## config.mk

```make
export PLATFORM = asap7
export DESIGN_NAME = seq_mul
export DESIGN_NICKNAME = d
export VERILOG_FILES = /design/src/rtl/seq_mul.sv
export SDC_FILE = /design/constraint.sdc
export NUM_CORES = 1
export LEC_CHECK = 0
export BUFFER_PORTS_ARGS = -buffer_cell BUFx2_ASAP7_75t_R
export CAP_MARGIN = 20
export CORE_UTILIZATION = 40
export CORNER = TC
export DETAILED_ROUTE_END_ITERATION = 12
export PLACE_DENSITY = 0.68
export SYNTH_ARGS = -nofsm -noshare
export SYNTH_HDL_FRONTEND = slang
export SYNTH_SLANG_ARGS = --single-unit
```

## constraint.sdc

```tcl
# times in ps, capacitances in fF
create_clock -name clk -period 390 [get_ports clk]
set_clock_uncertainty 15 [all_clocks]
set_input_delay 97.5 -clock clk [delete_from_list [all_inputs] [get_ports clk]]
set_output_delay 97.5 -clock clk [all_outputs]
set_load 2 [all_outputs]
```

## src/rtl/seq_mul.sv

```systemverilog
// seq_mul: sequential shift-add multiplier, one multiplier bit per clock, WIDTH-cycle latency.
// Define SEQ_MUL_SIGNED_EN for two's-complement operands (radix-2 Booth); unsigned otherwise.
module seq_mul #(
    parameter int WIDTH = 8
) (
    input  logic               clk,
    input  logic               rst_n,
    input  logic               start,
    input  logic [WIDTH-1:0]   A,
    input  logic [WIDTH-1:0]   B,
    output logic               busy,
    output logic               done,
    output logic [2*WIDTH-1:0] out
);

    localparam int CW = $clog2(WIDTH);

    localparam logic [0:0]    ST_IDLE  = 1'b0;
    localparam logic [0:0]    ST_RUN   = 1'b1;
    localparam logic [CW-1:0] CNT_LAST = CW'(WIDTH - 1);
    localparam logic [CW-1:0] CNT_ONE  = CW'(1);

    logic [0:0]         state_r;
    logic [WIDTH-1:0]   mcand_r;
    logic [WIDTH-1:0]   mplier_r;
    logic [WIDTH-1:0]   acc_r;
    logic [CW-1:0]      cnt_r;
    logic               busy_r;
    logic               done_r;
    logic [2*WIDTH-1:0] out_r;

    logic [WIDTH:0]     sum_s;
    logic [WIDTH-1:0]   acc_nxt_s;
    logic [WIDTH-1:0]   mplier_nxt_s;

`ifdef SEQ_MUL_SIGNED_EN
    logic               prev_r;
    logic [WIDTH:0]     acc_ext_s;
    logic [WIDTH:0]     mcand_ext_s;

    // Booth step: recode {mplier[0], previous bit} into add / subtract / skip.
    always_comb begin
        acc_ext_s   = {acc_r[WIDTH-1], acc_r};
        mcand_ext_s = {mcand_r[WIDTH-1], mcand_r};
        case ({mplier_r[0], prev_r})
            2'b01:   sum_s = acc_ext_s + mcand_ext_s;
            2'b10:   sum_s = acc_ext_s - mcand_ext_s;
            default: sum_s = acc_ext_s;
        endcase
    end
`else
    // Unsigned step: conditionally add the zero-extended multiplicand, keeping the carry.
    always_comb begin
        if (mplier_r[0]) begin
            sum_s = {1'b0, acc_r} + {1'b0, mcand_r};
        end else begin
            sum_s = {1'b0, acc_r};
        end
    end
`endif

    // Right shift of {sum, mplier}; sum[WIDTH] is the carry (unsigned) or sign (Booth).
    always_comb begin
        acc_nxt_s    = sum_s[WIDTH:1];
        mplier_nxt_s = {sum_s[0], mplier_r[WIDTH-1:1]};
    end

    // Control FSM and datapath registers.
    always_ff @(posedge clk or negedge rst_n) begin
        if (!rst_n) begin
            state_r  <= ST_IDLE;
            mcand_r  <= {WIDTH{1'b0}};
            mplier_r <= {WIDTH{1'b0}};
            acc_r    <= {WIDTH{1'b0}};
            cnt_r    <= {CW{1'b0}};
            busy_r   <= 1'b0;
            done_r   <= 1'b0;
            out_r    <= {(2*WIDTH){1'b0}};
`ifdef SEQ_MUL_SIGNED_EN
            prev_r   <= 1'b0;
`endif
        end else begin
            case (state_r)
                ST_IDLE: begin
                    done_r <= 1'b0;
                    if (start) begin
                        mcand_r  <= A;
                        mplier_r <= B;
                        acc_r    <= {WIDTH{1'b0}};
                        cnt_r    <= {CW{1'b0}};
                        busy_r   <= 1'b1;
                        state_r  <= ST_RUN;
`ifdef SEQ_MUL_SIGNED_EN
                        prev_r   <= 1'b0;
`endif
                    end else begin
                        busy_r   <= 1'b0;
                        state_r  <= ST_IDLE;
                    end
                end
                ST_RUN: begin
                    acc_r    <= acc_nxt_s;
                    mplier_r <= mplier_nxt_s;
`ifdef SEQ_MUL_SIGNED_EN
                    prev_r   <= mplier_r[0];
`endif
                    // Start is deliberately not looked at here: requests while busy are dropped.
                    if (cnt_r == CNT_LAST) begin
                        out_r   <= {acc_nxt_s, mplier_nxt_s};
                        done_r  <= 1'b1;
                        busy_r  <= 1'b0;
                        state_r <= ST_IDLE;
                    end else begin
                        cnt_r   <= cnt_r + CNT_ONE;
                        done_r  <= 1'b0;
                        busy_r  <= 1'b1;
                    end
                end
                default: begin
                    state_r <= ST_IDLE;
                    busy_r  <= 1'b0;
                    done_r  <= 1'b0;
                end
            endcase
        end
    end

    assign busy = busy_r;
    assign done = done_r;
    assign out  = out_r;

endmodule

```

## Word-level counts from Yosys, hierarchy flattened

Cells that the tools add are included.

- Bits in registers: 45
- Output and inout bits: 18

- Add/sub/neg operators: 2
- Mux-type cells: 13
- Reductions and logical operators: 3
- Bitwise gates (word level): 1
- Equal/unequal tests: 3

Operator list:

| cell | count |
|---|---|
| 8-bit case mux with 2 select lines | 2 |
| 8-bit two-way mux | 2 |
| 8-bit by 8-bit adder with 9-bit output | 1 |
| 9-bit two-way mux | 1 |
| 3-bit two-way mux | 2 |
| 3-bit case mux with 2 select lines | 1 |
| 2-bit AND reduction | 3 |
| 2-bit != test, second input constant | 2 |
| 1-bit case mux with 2 select lines | 2 |
| 3-bit by 1-bit adder with 3-bit output, second input constant | 1 |
| 3-bit equality test, second input constant | 1 |
| 1-bit two-way mux | 3 |
| 1-bit inverter | 1 |

## Logic depth before layout (Yosys ltp)

Gate-level depths: netlist of run 1.

- Depth after elaboration: 3
- Gate-level depth with buffers: 7

## Worst setup path after synthesis of run 1

OpenSTA, ideal clock, no wires.

- Path kind: flip-flop to flip-flop
- Start: register acc_r[1]
- End: register acc_r[3]
- Required time: 366.3 ps
- Period minus slack after synthesis: 301.5 ps
- Slack: 88.5 ps
- Library setup time: 8.7 ps
- Stages on the path, launching flop included: 8
- Path buffers: 0
- Data arrival time: 277.8 ps
- Path through: DFFASRHQNx1 -> INVx1 -> FAx1 -> MAJx2 -> OA21x2 -> XNOR2x1 -> OR3x1 -> AO32x1

- Longest elaborated chain between the ends: 3

Ends and longest elaborated chain:

| what | RTL line | RTL |
|---|---|---|
| start, declared | 26 | `logic [WIDTH-1:0] acc_r;` |
| start signal, assigned | 74 | `acc_r <= {WIDTH{1'b0}};` |
| start signal, assigned | 89 | `acc_r <= {WIDTH{1'b0}};` |
| start signal, assigned | 102 | `acc_r <= acc_nxt_s;` |
| 8-bit by 8-bit adder with 9-bit output | 55 | `sum_s = {1'b0, acc_r} + {1'b0, mcand_r};` |
| 9-bit two-way mux | 54 | `if (mplier_r[0]) begin` |
| 8-bit case mux with 2 select lines | 83 | `case (state_r)` |

No other way between the ends.
A chain may end at the register's enable or synchronous reset.

## Worst setup path after layout of run 1

- Start: register busy_r, in the netlist busy
- End: output port busy

RTL lines:

| what | RTL line | RTL |
|---|---|---|
| start, declared | 28 | `logic busy_r;` |
| start signal, assigned | 76 | `busy_r <= 1'b0;` |
| start signal, assigned | 91 | `busy_r <= 1'b1;` |
| start signal, assigned | 97 | `busy_r <= 1'b0;` |
| end, declared | 11 | `output logic busy,` |

No word-level cell between the ends.

==> impl_metrics.env, run 1 <==
export IMPL_status="finished clean"
export IMPL_fmax_mhz=3080
export IMPL_num_io_pins=37
export IMPL_num_rows=36
export IMPL_rsz0062_at_grt="no"
export IMPL_area_growth_pct=16.2
export IMPL_cts_max_path_buffers=2
export IMPL_avgRoutedWirePerCell_um=1.60
export IMPL_clock_sinks=45
export IMPL_tns_ps=0
export IMPL_dp_hpwl_um=498
export IMPL_first_pass_iters=4
export IMPL_die_w_um=11.8
export IMPL_numCtsBuffers=5
export IMPL_antenna_cells=0
export IMPL_ant_nets=0
export IMPL_setup_viol=0
export IMPL_drc=0
export IMPL_postCtsHoldBufs=0
export IMPL_power_uw=923
export IMPL_start_kind="flop"
export IMPL_max_stage_delay_ps=70
export IMPL_final_util_pct=47.1
export IMPL_gp_congestion=0.549
export IMPL_worst_ep_required_time_ps=278
export IMPL_htree_levels=2
export IMPL_mostFrequentLayoutCells="DFFASRHQNx1 (45), TIEHIx1 (45), BUFx2 (41), INVx1 (36), NAND2x1 (29)"
export IMPL_yosys_area_share_simple_pct=17.7
export IMPL_synth_compound_area_share_pct=24.5
export IMPL_coreArea_um2=95.0
export IMPL_crit_type="reg -> out"
export IMPL_grt_first_pass_wirelength_um=1080
export IMPL_drive_gt1_share_pct=32.4
export IMPL_cap_violations=0
export IMPL_clk_latency_ps=58
export IMPL_synth_warnings=1
export IMPL_syn_inst=267
export IMPL_maxSlewHeadroom_pct=38.7
export IMPL_grt_max_degree=46
export IMPL_post_cts_setup_buffer_count=0
export IMPL_synth_comb_area_leader="compound AO/OA/AOI/OAI gates"
export IMPL_clkTransAtPathRegs_ps=45
export IMPL_die_area_um2=140
export IMPL_final_period_utilization_pct=83.2
export IMPL_nNetsFinal=359
export IMPL_grt_overflow=0
export IMPL_die_h_um=11.8
export IMPL_cts_resized=0
export IMPL_globalRouteTotalUtil_pct=5.98
export IMPL_crit_fanout=21
export IMPL_via_per_inst=6.14
export IMPL_path_buf_inv=3
export IMPL_arrival_ps=212
export IMPL_tightest_slew_ps=196
export IMPL_root_buffer="BUFx2"
export IMPL_p_leak_nw=27.2
export IMPL_via_count=2530
export IMPL_cp_end_kind="output port"
export IMPL_cts_tree="built"
export IMPL_slowest_stage="DFFASRHQNx1"
export IMPL_ys_seq_area_share_pct=44.3
export IMPL_synthAdderAreaFrac_pct=1.55
export IMPL_syn_area_per_cell_um2=0.144
export IMPL_critPathTopFamily="buffers and inverters"
export IMPL_netlist_area_um2=38.5
export IMPL_hold_viol=0
export IMPL_peakVddDrop_v=0.00532
export IMPL_drv_slew=0
export IMPL_hold_path_class="in -> reg"
export IMPL_start_util_pct=40.5
export IMPL_drt_first_iter_violations=56
export IMPL_ys_ff_latch=45
export IMPL_synth_xor_area_share_pct=3.79
export IMPL_synthDistinctLibCells=33
export IMPL_fin_crit_ps=325
export IMPL_wirelength_um=660
export IMPL_p_per_area_nw_per_um2=20600
export IMPL_port_buffers=36
export IMPL_grt_pass1_vias=2402
export IMPL_cp_cell_sequence="BUFx3 > INVx1 > BUFx2"
-- synthesized netlist by cell type --
cell         count  share of area, %
DFFASRHQNx1     45                44
INVx1           36               4.1
NAND2x1         29               6.6
OA21x2          18               4.8
BUFx2           15               2.8
AO21x1          12               2.7
OA211x2         12               3.6
AND2x2          11               2.5
AOI21x1          9               2.7
NOR2x1           9               2.0
OR3x1            9               2.0
AND3x1           6               1.4
AO32x1           6               1.8
OAI21x1          6               1.8
XOR2x2           6               2.5
AO31x2           5               3.0
OAI22x1          4               1.5
OR2x2            4              0.91
AND4x1           3              0.80
MAJx2            3               1.0
AND5x1           2              0.61
AO221x1          2              0.76
AOI211x1         2              0.91
BUFx3            2              0.45
NOR3x1           2              0.83
XNOR2x2          2              0.83
AO22x1           1              0.34
BUFx4f           1              0.30
BUFx6f           1              0.38
FAx1             1              0.53
OA222x2          1              0.45
TIEHIx1          1              0.11
XNOR2x1          1              0.45
-- sequential cells by signal, indices dropped and copies added (netlist names) --
register,cells
cnt_r,3
mplier_r,8
acc_r,8
out,16
busy,1
mcand_r,8
done,1
-- per-layer routing --
metal  routed length (um)  GRT usage [%]
M2                    276           13.7
M3                    316           12.1
M4                     43           1.60
M5                     25           1.96
M6                      0              0
M7                      0              0
-- cell families after synthesis --
group,Yosys count
other,1
buffers and inverters,55
DFF,45
AOI/OAI and AO/OA,78
xor gates and xnor gates,9
and+or+nand+nor,75
adders and majority gates,4
-- worst register-to-register path, stage by stage (launching register included) --
cell         delay (ps)
DFFASRHQNx1          78
INVx1                27
FAx1                 33
MAJx2                38
OA21x2               32
XNOR2x1              26
OR3x1                36
AO32x1               34
-- area by class of cell --
class | count | area, um^2
well taps | 72 | 2.10
fillers | 524 | 50.3
flip-flops and latches | 45 | 17.1
clock inverters | 2 | 0.204
inverters | 36 | 1.57
multi-input cells | 166 | 18.3
clock buffers | 6 | 0.569
tie cells | 45 | 1.97
repair buffers | 40 | 2.97
-- where the power goes --
part | total [mW] | internal [mW] | switching [mW]
clock | 0.0756 | 0.0273 | 0.0483
combinational | 0.531 | 0.268 | 0.263
sequential | 0.317 | 0.239 | 0.0780
total | 0.923 | 0.535 | 0.389
-- path summary, 6_finish.rpt --
check / end / start / slack (ps) / depth (start not counted)
max: busy / busy$_DFF_PN0_ / 65 / 3
min: mcand_r[5]$_DFFE_PN0P_ / A[5] / 37 / 2
max reg2reg: acc_r[3]$_DFFE_PN0P_ / acc_r[1]$_DFFE_PN0P_ / 69 / 7
min reg2reg: mplier_r[3]$_DFFE_PN0P_ / mplier_r[4]$_DFFE_PN0P_ / 42 / 1
max in group asynchronous: busy$_DFF_PN0_ / rst_n / 261 / 1
min in group asynchronous: out[11]$_DFFE_PN0P_ / rst_n / 57 / 1
-- per-stage QoR --
| stage | cell area, um^2 | instances | hold slack [ps] | setup slack, ps |
|---|---|---|---|---|
| 5_1_grt | 44.7 | 412 | 33.0 | 53.3 |
| 2_1_floorplan | 40.4 | 311 | 44.6 | 88.5 |
| 6_report | 44.7 | 412 | 37.1 | 65.4 |
| 4_1_cts | 44.7 | 412 | 36.8 | 63.4 |
| 3_3_place_gp | 44.0 | 404 | 46.1 | 80.8 |
| 3_5_place_dp | 44.0 | 404 | 46.7 | 76.9 |
Power figures use the tool's default switching activity.
==> inputs of run 2 (changes only) <==
clock period = 310 ps   (was 390 ps; I/O delays follow)
==> run 2 against run 1 <==
Sequential cell count unchanged. Design area increased by 3.7%. Sequential power grew 20%. Largest cell class unchanged. Largest power group unchanged. Highest routed layer unchanged.
==> impl_metrics.env, run 2 (synthesized netlist as in run 1, its figures left out) <==
export IMPL_coreArea_um2=95.0
export IMPL_arrival_ps=342
export IMPL_grt_first_pass_wirelength_um=1140
export IMPL_grt_max_degree=46
export IMPL_drv_slew=0
export IMPL_rsz0062_at_grt="no"
export IMPL_avgRoutedWirePerCell_um=1.62
export IMPL_mostFrequentLayoutCells="DFFASRHQNx1 (45), TIEHIx1 (45), BUFx2 (41), INVx1 (34), NAND2x1 (29)"
export IMPL_final_period_utilization_pct=97.0
export IMPL_top_usage_layer="M2"
export IMPL_worst_ep_required_time_ps=351
export IMPL_wirelength_um=695
export IMPL_p_per_area_nw_per_um2=25800
export IMPL_grtUsagem2_pct=15.1
export IMPL_htree_levels=2
export IMPL_holdWs_ps=17.7
export IMPL_cp_cell_sequence="INVx1 > FAx1 > MAJx2 > OA21x2 > XNOR2x1 > OR3x1 > AO32x1"
export IMPL_crit_type="reg -> reg"
export IMPL_drive_gt1_share_pct=36.0
export IMPL_die_area_um2=140
export IMPL_use_m3_pct=12.4
export IMPL_start_kind="flop"
export IMPL_crit_fanout=3
export IMPL_globalRouteTotalUtil_pct=6.32
export IMPL_r2r_start="acc_r[1]$_DFFE_PN0P_"
export IMPL_drc=0
export IMPL_antenna_cells=0
export IMPL_drt_first_iter_violations=41
export IMPL_grt_pass1_vias=2491
export IMPL_grt_m4_usage_pct=1.57
export IMPL_root_buffer="BUFx2"
export IMPL_cap_violations=0
export IMPL_maxSlewHeadroom_pct=55.0
export IMPL_hold_viol=0
export IMPL_clkTransAtPathRegs_ps=46
export IMPL_max_stage_delay_ps=71
export IMPL_wl_m3_um=331
export IMPL_route_m4_wl_um=50
export IMPL_gp_congestion=0.526
export IMPL_status="finished clean"
export IMPL_die_h_um=11.8
export IMPL_via_per_inst=6.21
export IMPL_tightest_slew_ps=144
export IMPL_via_count=2656
export IMPL_cts_max_path_buffers=2
export IMPL_hold_path_class="in -> reg"
export IMPL_port_buffers=36
export IMPL_fmax_mhz=3320
export IMPL_area_growth_pct=20.5
export IMPL_largest_reg_flops=16
export IMPL_ant_nets=0
export IMPL_dp_hpwl_um=527
export IMPL_clk_latency_ps=60
export IMPL_cts_tree="built"
export IMPL_grt_overflow=0
export IMPL_num_rows=36
export IMPL_num_io_pins=37
export IMPL_wl_m2_um=288
export IMPL_die_w_um=11.8
export IMPL_numCtsBuffers=5
export IMPL_tns_ps=0
export IMPL_startpoint="acc_r[1]$_DFFE_PN0P_"
export IMPL_path_buf_inv=1
export IMPL_start_util_pct=40.5
export IMPL_fin_crit_ps=301
export IMPL_p_leak_nw=29.1
export IMPL_nNetsFinal=375
export IMPL_clock_sinks=45
export IMPL_peakVddDrop_v=0.00582
export IMPL_setup_viol=0
export IMPL_critPathTopFamily="flip-flops"
export IMPL_slowest_stage="DFFASRHQNx1"
export IMPL_first_pass_iters=3
export IMPL_cp_end_kind="flop"
export IMPL_hold_start="A[6]"
## run 2: cell count changes in the layout (fill, tap and decap cells not counted), sizes merged
cell     previous run  this run
BUF                46        61
CKINVDC             0         1
## run 2: layout make-up
class                   count  area, um^2
flip-flops and latches     45        17.1
fillers                   543        48.6
clock buffers               5       0.365
inverters                  36        1.60
well taps                  72        2.10
multi-input cells         166        18.3
repair buffers             56        4.49
clock inverters             3       0.510
tie cells                  45        1.97
## run 2: worst register-to-register path, delay by kind of cell (launching register included)
family          cells  stage delay (ps)
flops               1               71
xor+xnor            1               26
buf+inv             1               23
fa+ha+maj           2               65
compound gates      2               65
simple gates        1               35
## run 2: what timing repair did
action / 4_1_cts / 5_1_grt
setup endpoints to repair: 1 / 4
resized for setup: 2 / 3
setup buffers: 0 / 2
pin swaps: 0 / 1
endpoints found under the hold margin: 0 / 0
hold buffers: 0 / 0
## run 2: path summary, 6_finish.rpt
path / endpoint / slack (ps) / depth (start not counted)
max: acc_r[3]$_DFFE_PN0P_ / 9 / 7
min: mcand_r[6]$_DFFE_PN0P_ / 18 / 2
max reg2reg: acc_r[3]$_DFFE_PN0P_ / 9 / 7
min reg2reg: mplier_r[6]$_DFFE_PN0P_ / 45 / 1
max in group asynchronous: mcand_r[2]$_DFFE_PN0P_ / 209 / 2
min in group asynchronous: out[13]$_DFFE_PN0P_ / 30 / 2
## run 2: per-stage QoR
step | worst slack [ps] | instances | power (mW) | area, um^2 | util (%)
3_5_place_dp | 8.82 | 418 | 1.11 | 45.3 | 47.6
4_1_cts | 0.128 | 426 | 1.19 | 46.2 | 48.6
2_1_floorplan | 8.49 | 311 | 0.993 | 40.4 | -
3_3_place_gp | 14.3 | 418 | 1.10 | 45.3 | 47.6
5_1_grt | 0.521 | 428 | 1.25 | 46.4 | 48.8
6_report | 9.19 | 428 | 1.20 | 46.4 | 48.8
## run 2: layer usage
layer	vias to the layer above	part of all wire [%]
M1	1024	-
M2	1494	41
M5	0	3.5
M4	21	7.2
M6	0	0
M7	-	0
M3	117	48
## run 2: power by group
| part | switching [mW] | internal [mW] |
|---|---|---|
| sequential | 0.0801 | 0.300 |
| combinational | 0.361 | 0.370 |
| clock | 0.0640 | 0.0229 |
==> inputs of run 3 (changes only) <==
==> constraint.sdc (replaced) <==
# times in ps, capacitances in fF
create_clock -name clk -period 310 [get_ports clk]
set_clock_uncertainty 15 [all_clocks]
set_input_delay 31 -clock clk [delete_from_list [all_inputs] [get_ports clk]]
set_output_delay 31 -clock clk [all_outputs]
set_load 2 [all_outputs]
==> run 3 against run 2 <==
Highest routed layer unchanged. Die area is the same. Largest power group unchanged. Critical path type unchanged. First-iteration DRC count grew 44%. Maximum frequency shrank 0.19%. Critical endpoint unchanged. Utilization grew 0.80 points.
==> impl_metrics.env, run 3 (synthesized netlist as in run 1, its figures left out) <==
export IMPL_rsz0062_at_grt="no"
export IMPL_final_period_utilization_pct=97.2
export IMPL_port_buffers=36
export IMPL_p_leak_nw=29.6
export IMPL_area_growth_pct=22.5
export IMPL_antenna_cells=0
export IMPL_placed_cell_area_um2=44.8
export IMPL_htree_levels=2
export IMPL_cp_end_kind="flop"
export IMPL_tns_ps=0
export IMPL_num_io_pins=37
export IMPL_hold_path_class="in -> reg"
export IMPL_via_count=2687
export IMPL_intPower_uw=687
export IMPL_die_w_um=11.8
export IMPL_fill_cells=532
export IMPL_drive_gt1_share_pct=38.6
export IMPL_num_rows=36
export IMPL_via_per_inst=6.04
export IMPL_wl_m3_um=319
export IMPL_critPathTopFamily="adder cells"
export IMPL_crit_type="reg -> reg"
export IMPL_max_stage_delay_ps=68
export IMPL_gp_congestion=0.551
export IMPL_clkTransAtPathRegs_ps=43
export IMPL_maxSlewHeadroom_pct=40.2
export IMPL_instances_no_fill=445
export IMPL_swShare_pct=41.7
export IMPL_pwr_share_comb_pct=60.8
export IMPL_p_clk_share_pct=6.8
export IMPL_grt_overflow=0
export IMPL_post_route_cell_area_um2=47.2
export IMPL_start_kind="flop"
export IMPL_nNetsFinal=392
export IMPL_startpoint="acc_r[1]$_DFFE_PN0P_"
export IMPL_drv_slew=0
export IMPL_ant_nets=0
export IMPL_cp_cell_sequence="INVx1 > FAx1 > MAJx2 > OA21x2 > XNOR2x1 > OR3x1 > AO32x1"
export IMPL_mostFrequentLayoutCells="BUFx2 (65), DFFASRHQNx1 (45), TIEHIx1 (45), INVx1 (35), NAND2x1 (29)"
export IMPL_avgRoutedWirePerCell_um=1.49
export IMPL_fmax_mhz=3320
export IMPL_slowest_stage="DFFASRHQNx1"
export IMPL_clock_sinks=45
export IMPL_holdWs_ps=1.82
export IMPL_p_per_area_nw_per_um2=25000
export IMPL_status="finished clean"
export IMPL_start_util_pct=40.5
export IMPL_first_pass_iters=4
export IMPL_die_h_um=11.8
export IMPL_fin_ws_ps=8.60
export IMPL_hold_start="B[7]"
export IMPL_root_buffer="BUFx2"
export IMPL_cap_violations=0
export IMPL_r2r_start="acc_r[1]$_DFFE_PN0P_"
export IMPL_post_cts_setup_buffer_count=0
export IMPL_path_buf_inv=1
export IMPL_cts_tree="built"
export IMPL_clk_latency_ps=56
export IMPL_numCtsBuffers=5
export IMPL_wirelength_um=663
export IMPL_drc=0
export IMPL_place_inst=414
export IMPL_cts_max_path_buffers=2
export IMPL_tightest_slew_ps=191
export IMPL_seq_power_share_pct=32.4
export IMPL_wl_m2_um=269
export IMPL_globalRouteTotalUtil_pct=6.15
export IMPL_dp_slack_ps=10.8
export IMPL_grt_max_degree=46
export IMPL_drt_first_iter_violations=59
export IMPL_arrival_ps=339
export IMPL_largest_reg_flops=16
export IMPL_grt_first_pass_wirelength_um=1120
export IMPL_setup_viol=0
export IMPL_p_switching_uw=491
export IMPL_die_area_um2=140
export IMPL_route_m4_wl_um=51
export IMPL_layout_commonest_cell="BUFx2"
export IMPL_fin_crit_ps=301
export IMPL_coreArea_um2=95.0
export IMPL_grt_pass1_vias=2455
export IMPL_peakVddDrop_v=0.00582
export IMPL_crit_fanout=3
export IMPL_worst_ep_required_time_ps=348
export IMPL_hold_viol=0
export IMPL_dp_hpwl_um=512
-- run 3: cell types whose count changed in the layout (fill, tap and decap cells not counted), sizes merged --
cell / delta
BUF: +18
CKINVDC: -1
-- run 3: what timing repair did --
action,in CTS,in global routing
setup endpoints to repair,0,1
resized for setup,0,1
hold buffers,23,0
hold endpoints to repair,61,0
-- run 3: layer usage --
| layer | track usage (%) | up-vias | part of all wire (%) |
|---|---|---|---|
| M7 | 0 | - | 0 |
| M6 | 0 | 0 | 0 |
| M5 | 2.08 | 0 | 3.6 |
| M4 | 1.69 | 21 | 7.7 |
| M3 | 11.8 | 128 | 48 |
| M2 | 14.7 | 1479 | 41 |
| M1 | - | 1059 | - |
-- run 3: cell type report --
cell class	instances	area, um^2	share of cell area [%]
flip-flops and latches	45	17.1	36.2
repair buffers	73	5.53	11.7
clock inverters	2	0.175	0.371
multi-input cells	166	18.3	38.8
inverters	36	1.59	3.37
well taps	72	2.10	4.45
tie cells	45	1.97	4.17
clock buffers	6	0.437	0.928
-- run 3: path summary, 6_finish.rpt --
| path | endpoint | slack, ps | depth (start not counted) |
|---|---|---|---|
| max | acc_r[3]$_DFFE_PN0P_ | 9 | 7 |
| min | mplier_r[7]$_DFFE_PN0P_ | 2 | 5 |
| max reg2reg | acc_r[3]$_DFFE_PN0P_ | 9 | 7 |
| min reg2reg | mplier_r[3]$_DFFE_PN0P_ | 44 | 1 |
| max in group asynchronous | mplier_r[2]$_DFFE_PN0P_ | 235 | 2 |
| min in group asynchronous | out[13]$_DFFE_PN0P_ | 8 | 2 |
-- run 3: worst min-delay path: cells and delay by family --
family          cells  cell delay [ps]
simple gates        1                7
compound gates      2               36
buf+inv             2               22
-- run 3: metrics by stage --
| step | power (mW) | utilization, % |
|---|---|---|
| finish | 1.18 | 49.6 |
| global route | 1.23 | 49.6 |
| CTS | 1.18 | 49.6 |
| detailed placement | 1.10 | 47.2 |
| floorplan | 0.993 | - |
| global placement | 1.09 | 47.2 |
-- run 3: power groups by stage --
stage | registers [mW] | logic, mW | clock network [mW]
6_report | 0.382 | 0.717 | 0.0795
5_1_grt | 0.387 | 0.757 | 0.0856
4_1_cts | 0.382 | 0.721 | 0.0813
3_5_place_dp | 0.388 | 0.714 | 0
3_3_place_gp | 0.387 | 0.708 | 0
2_1_floorplan | 0.364 | 0.628 | 0
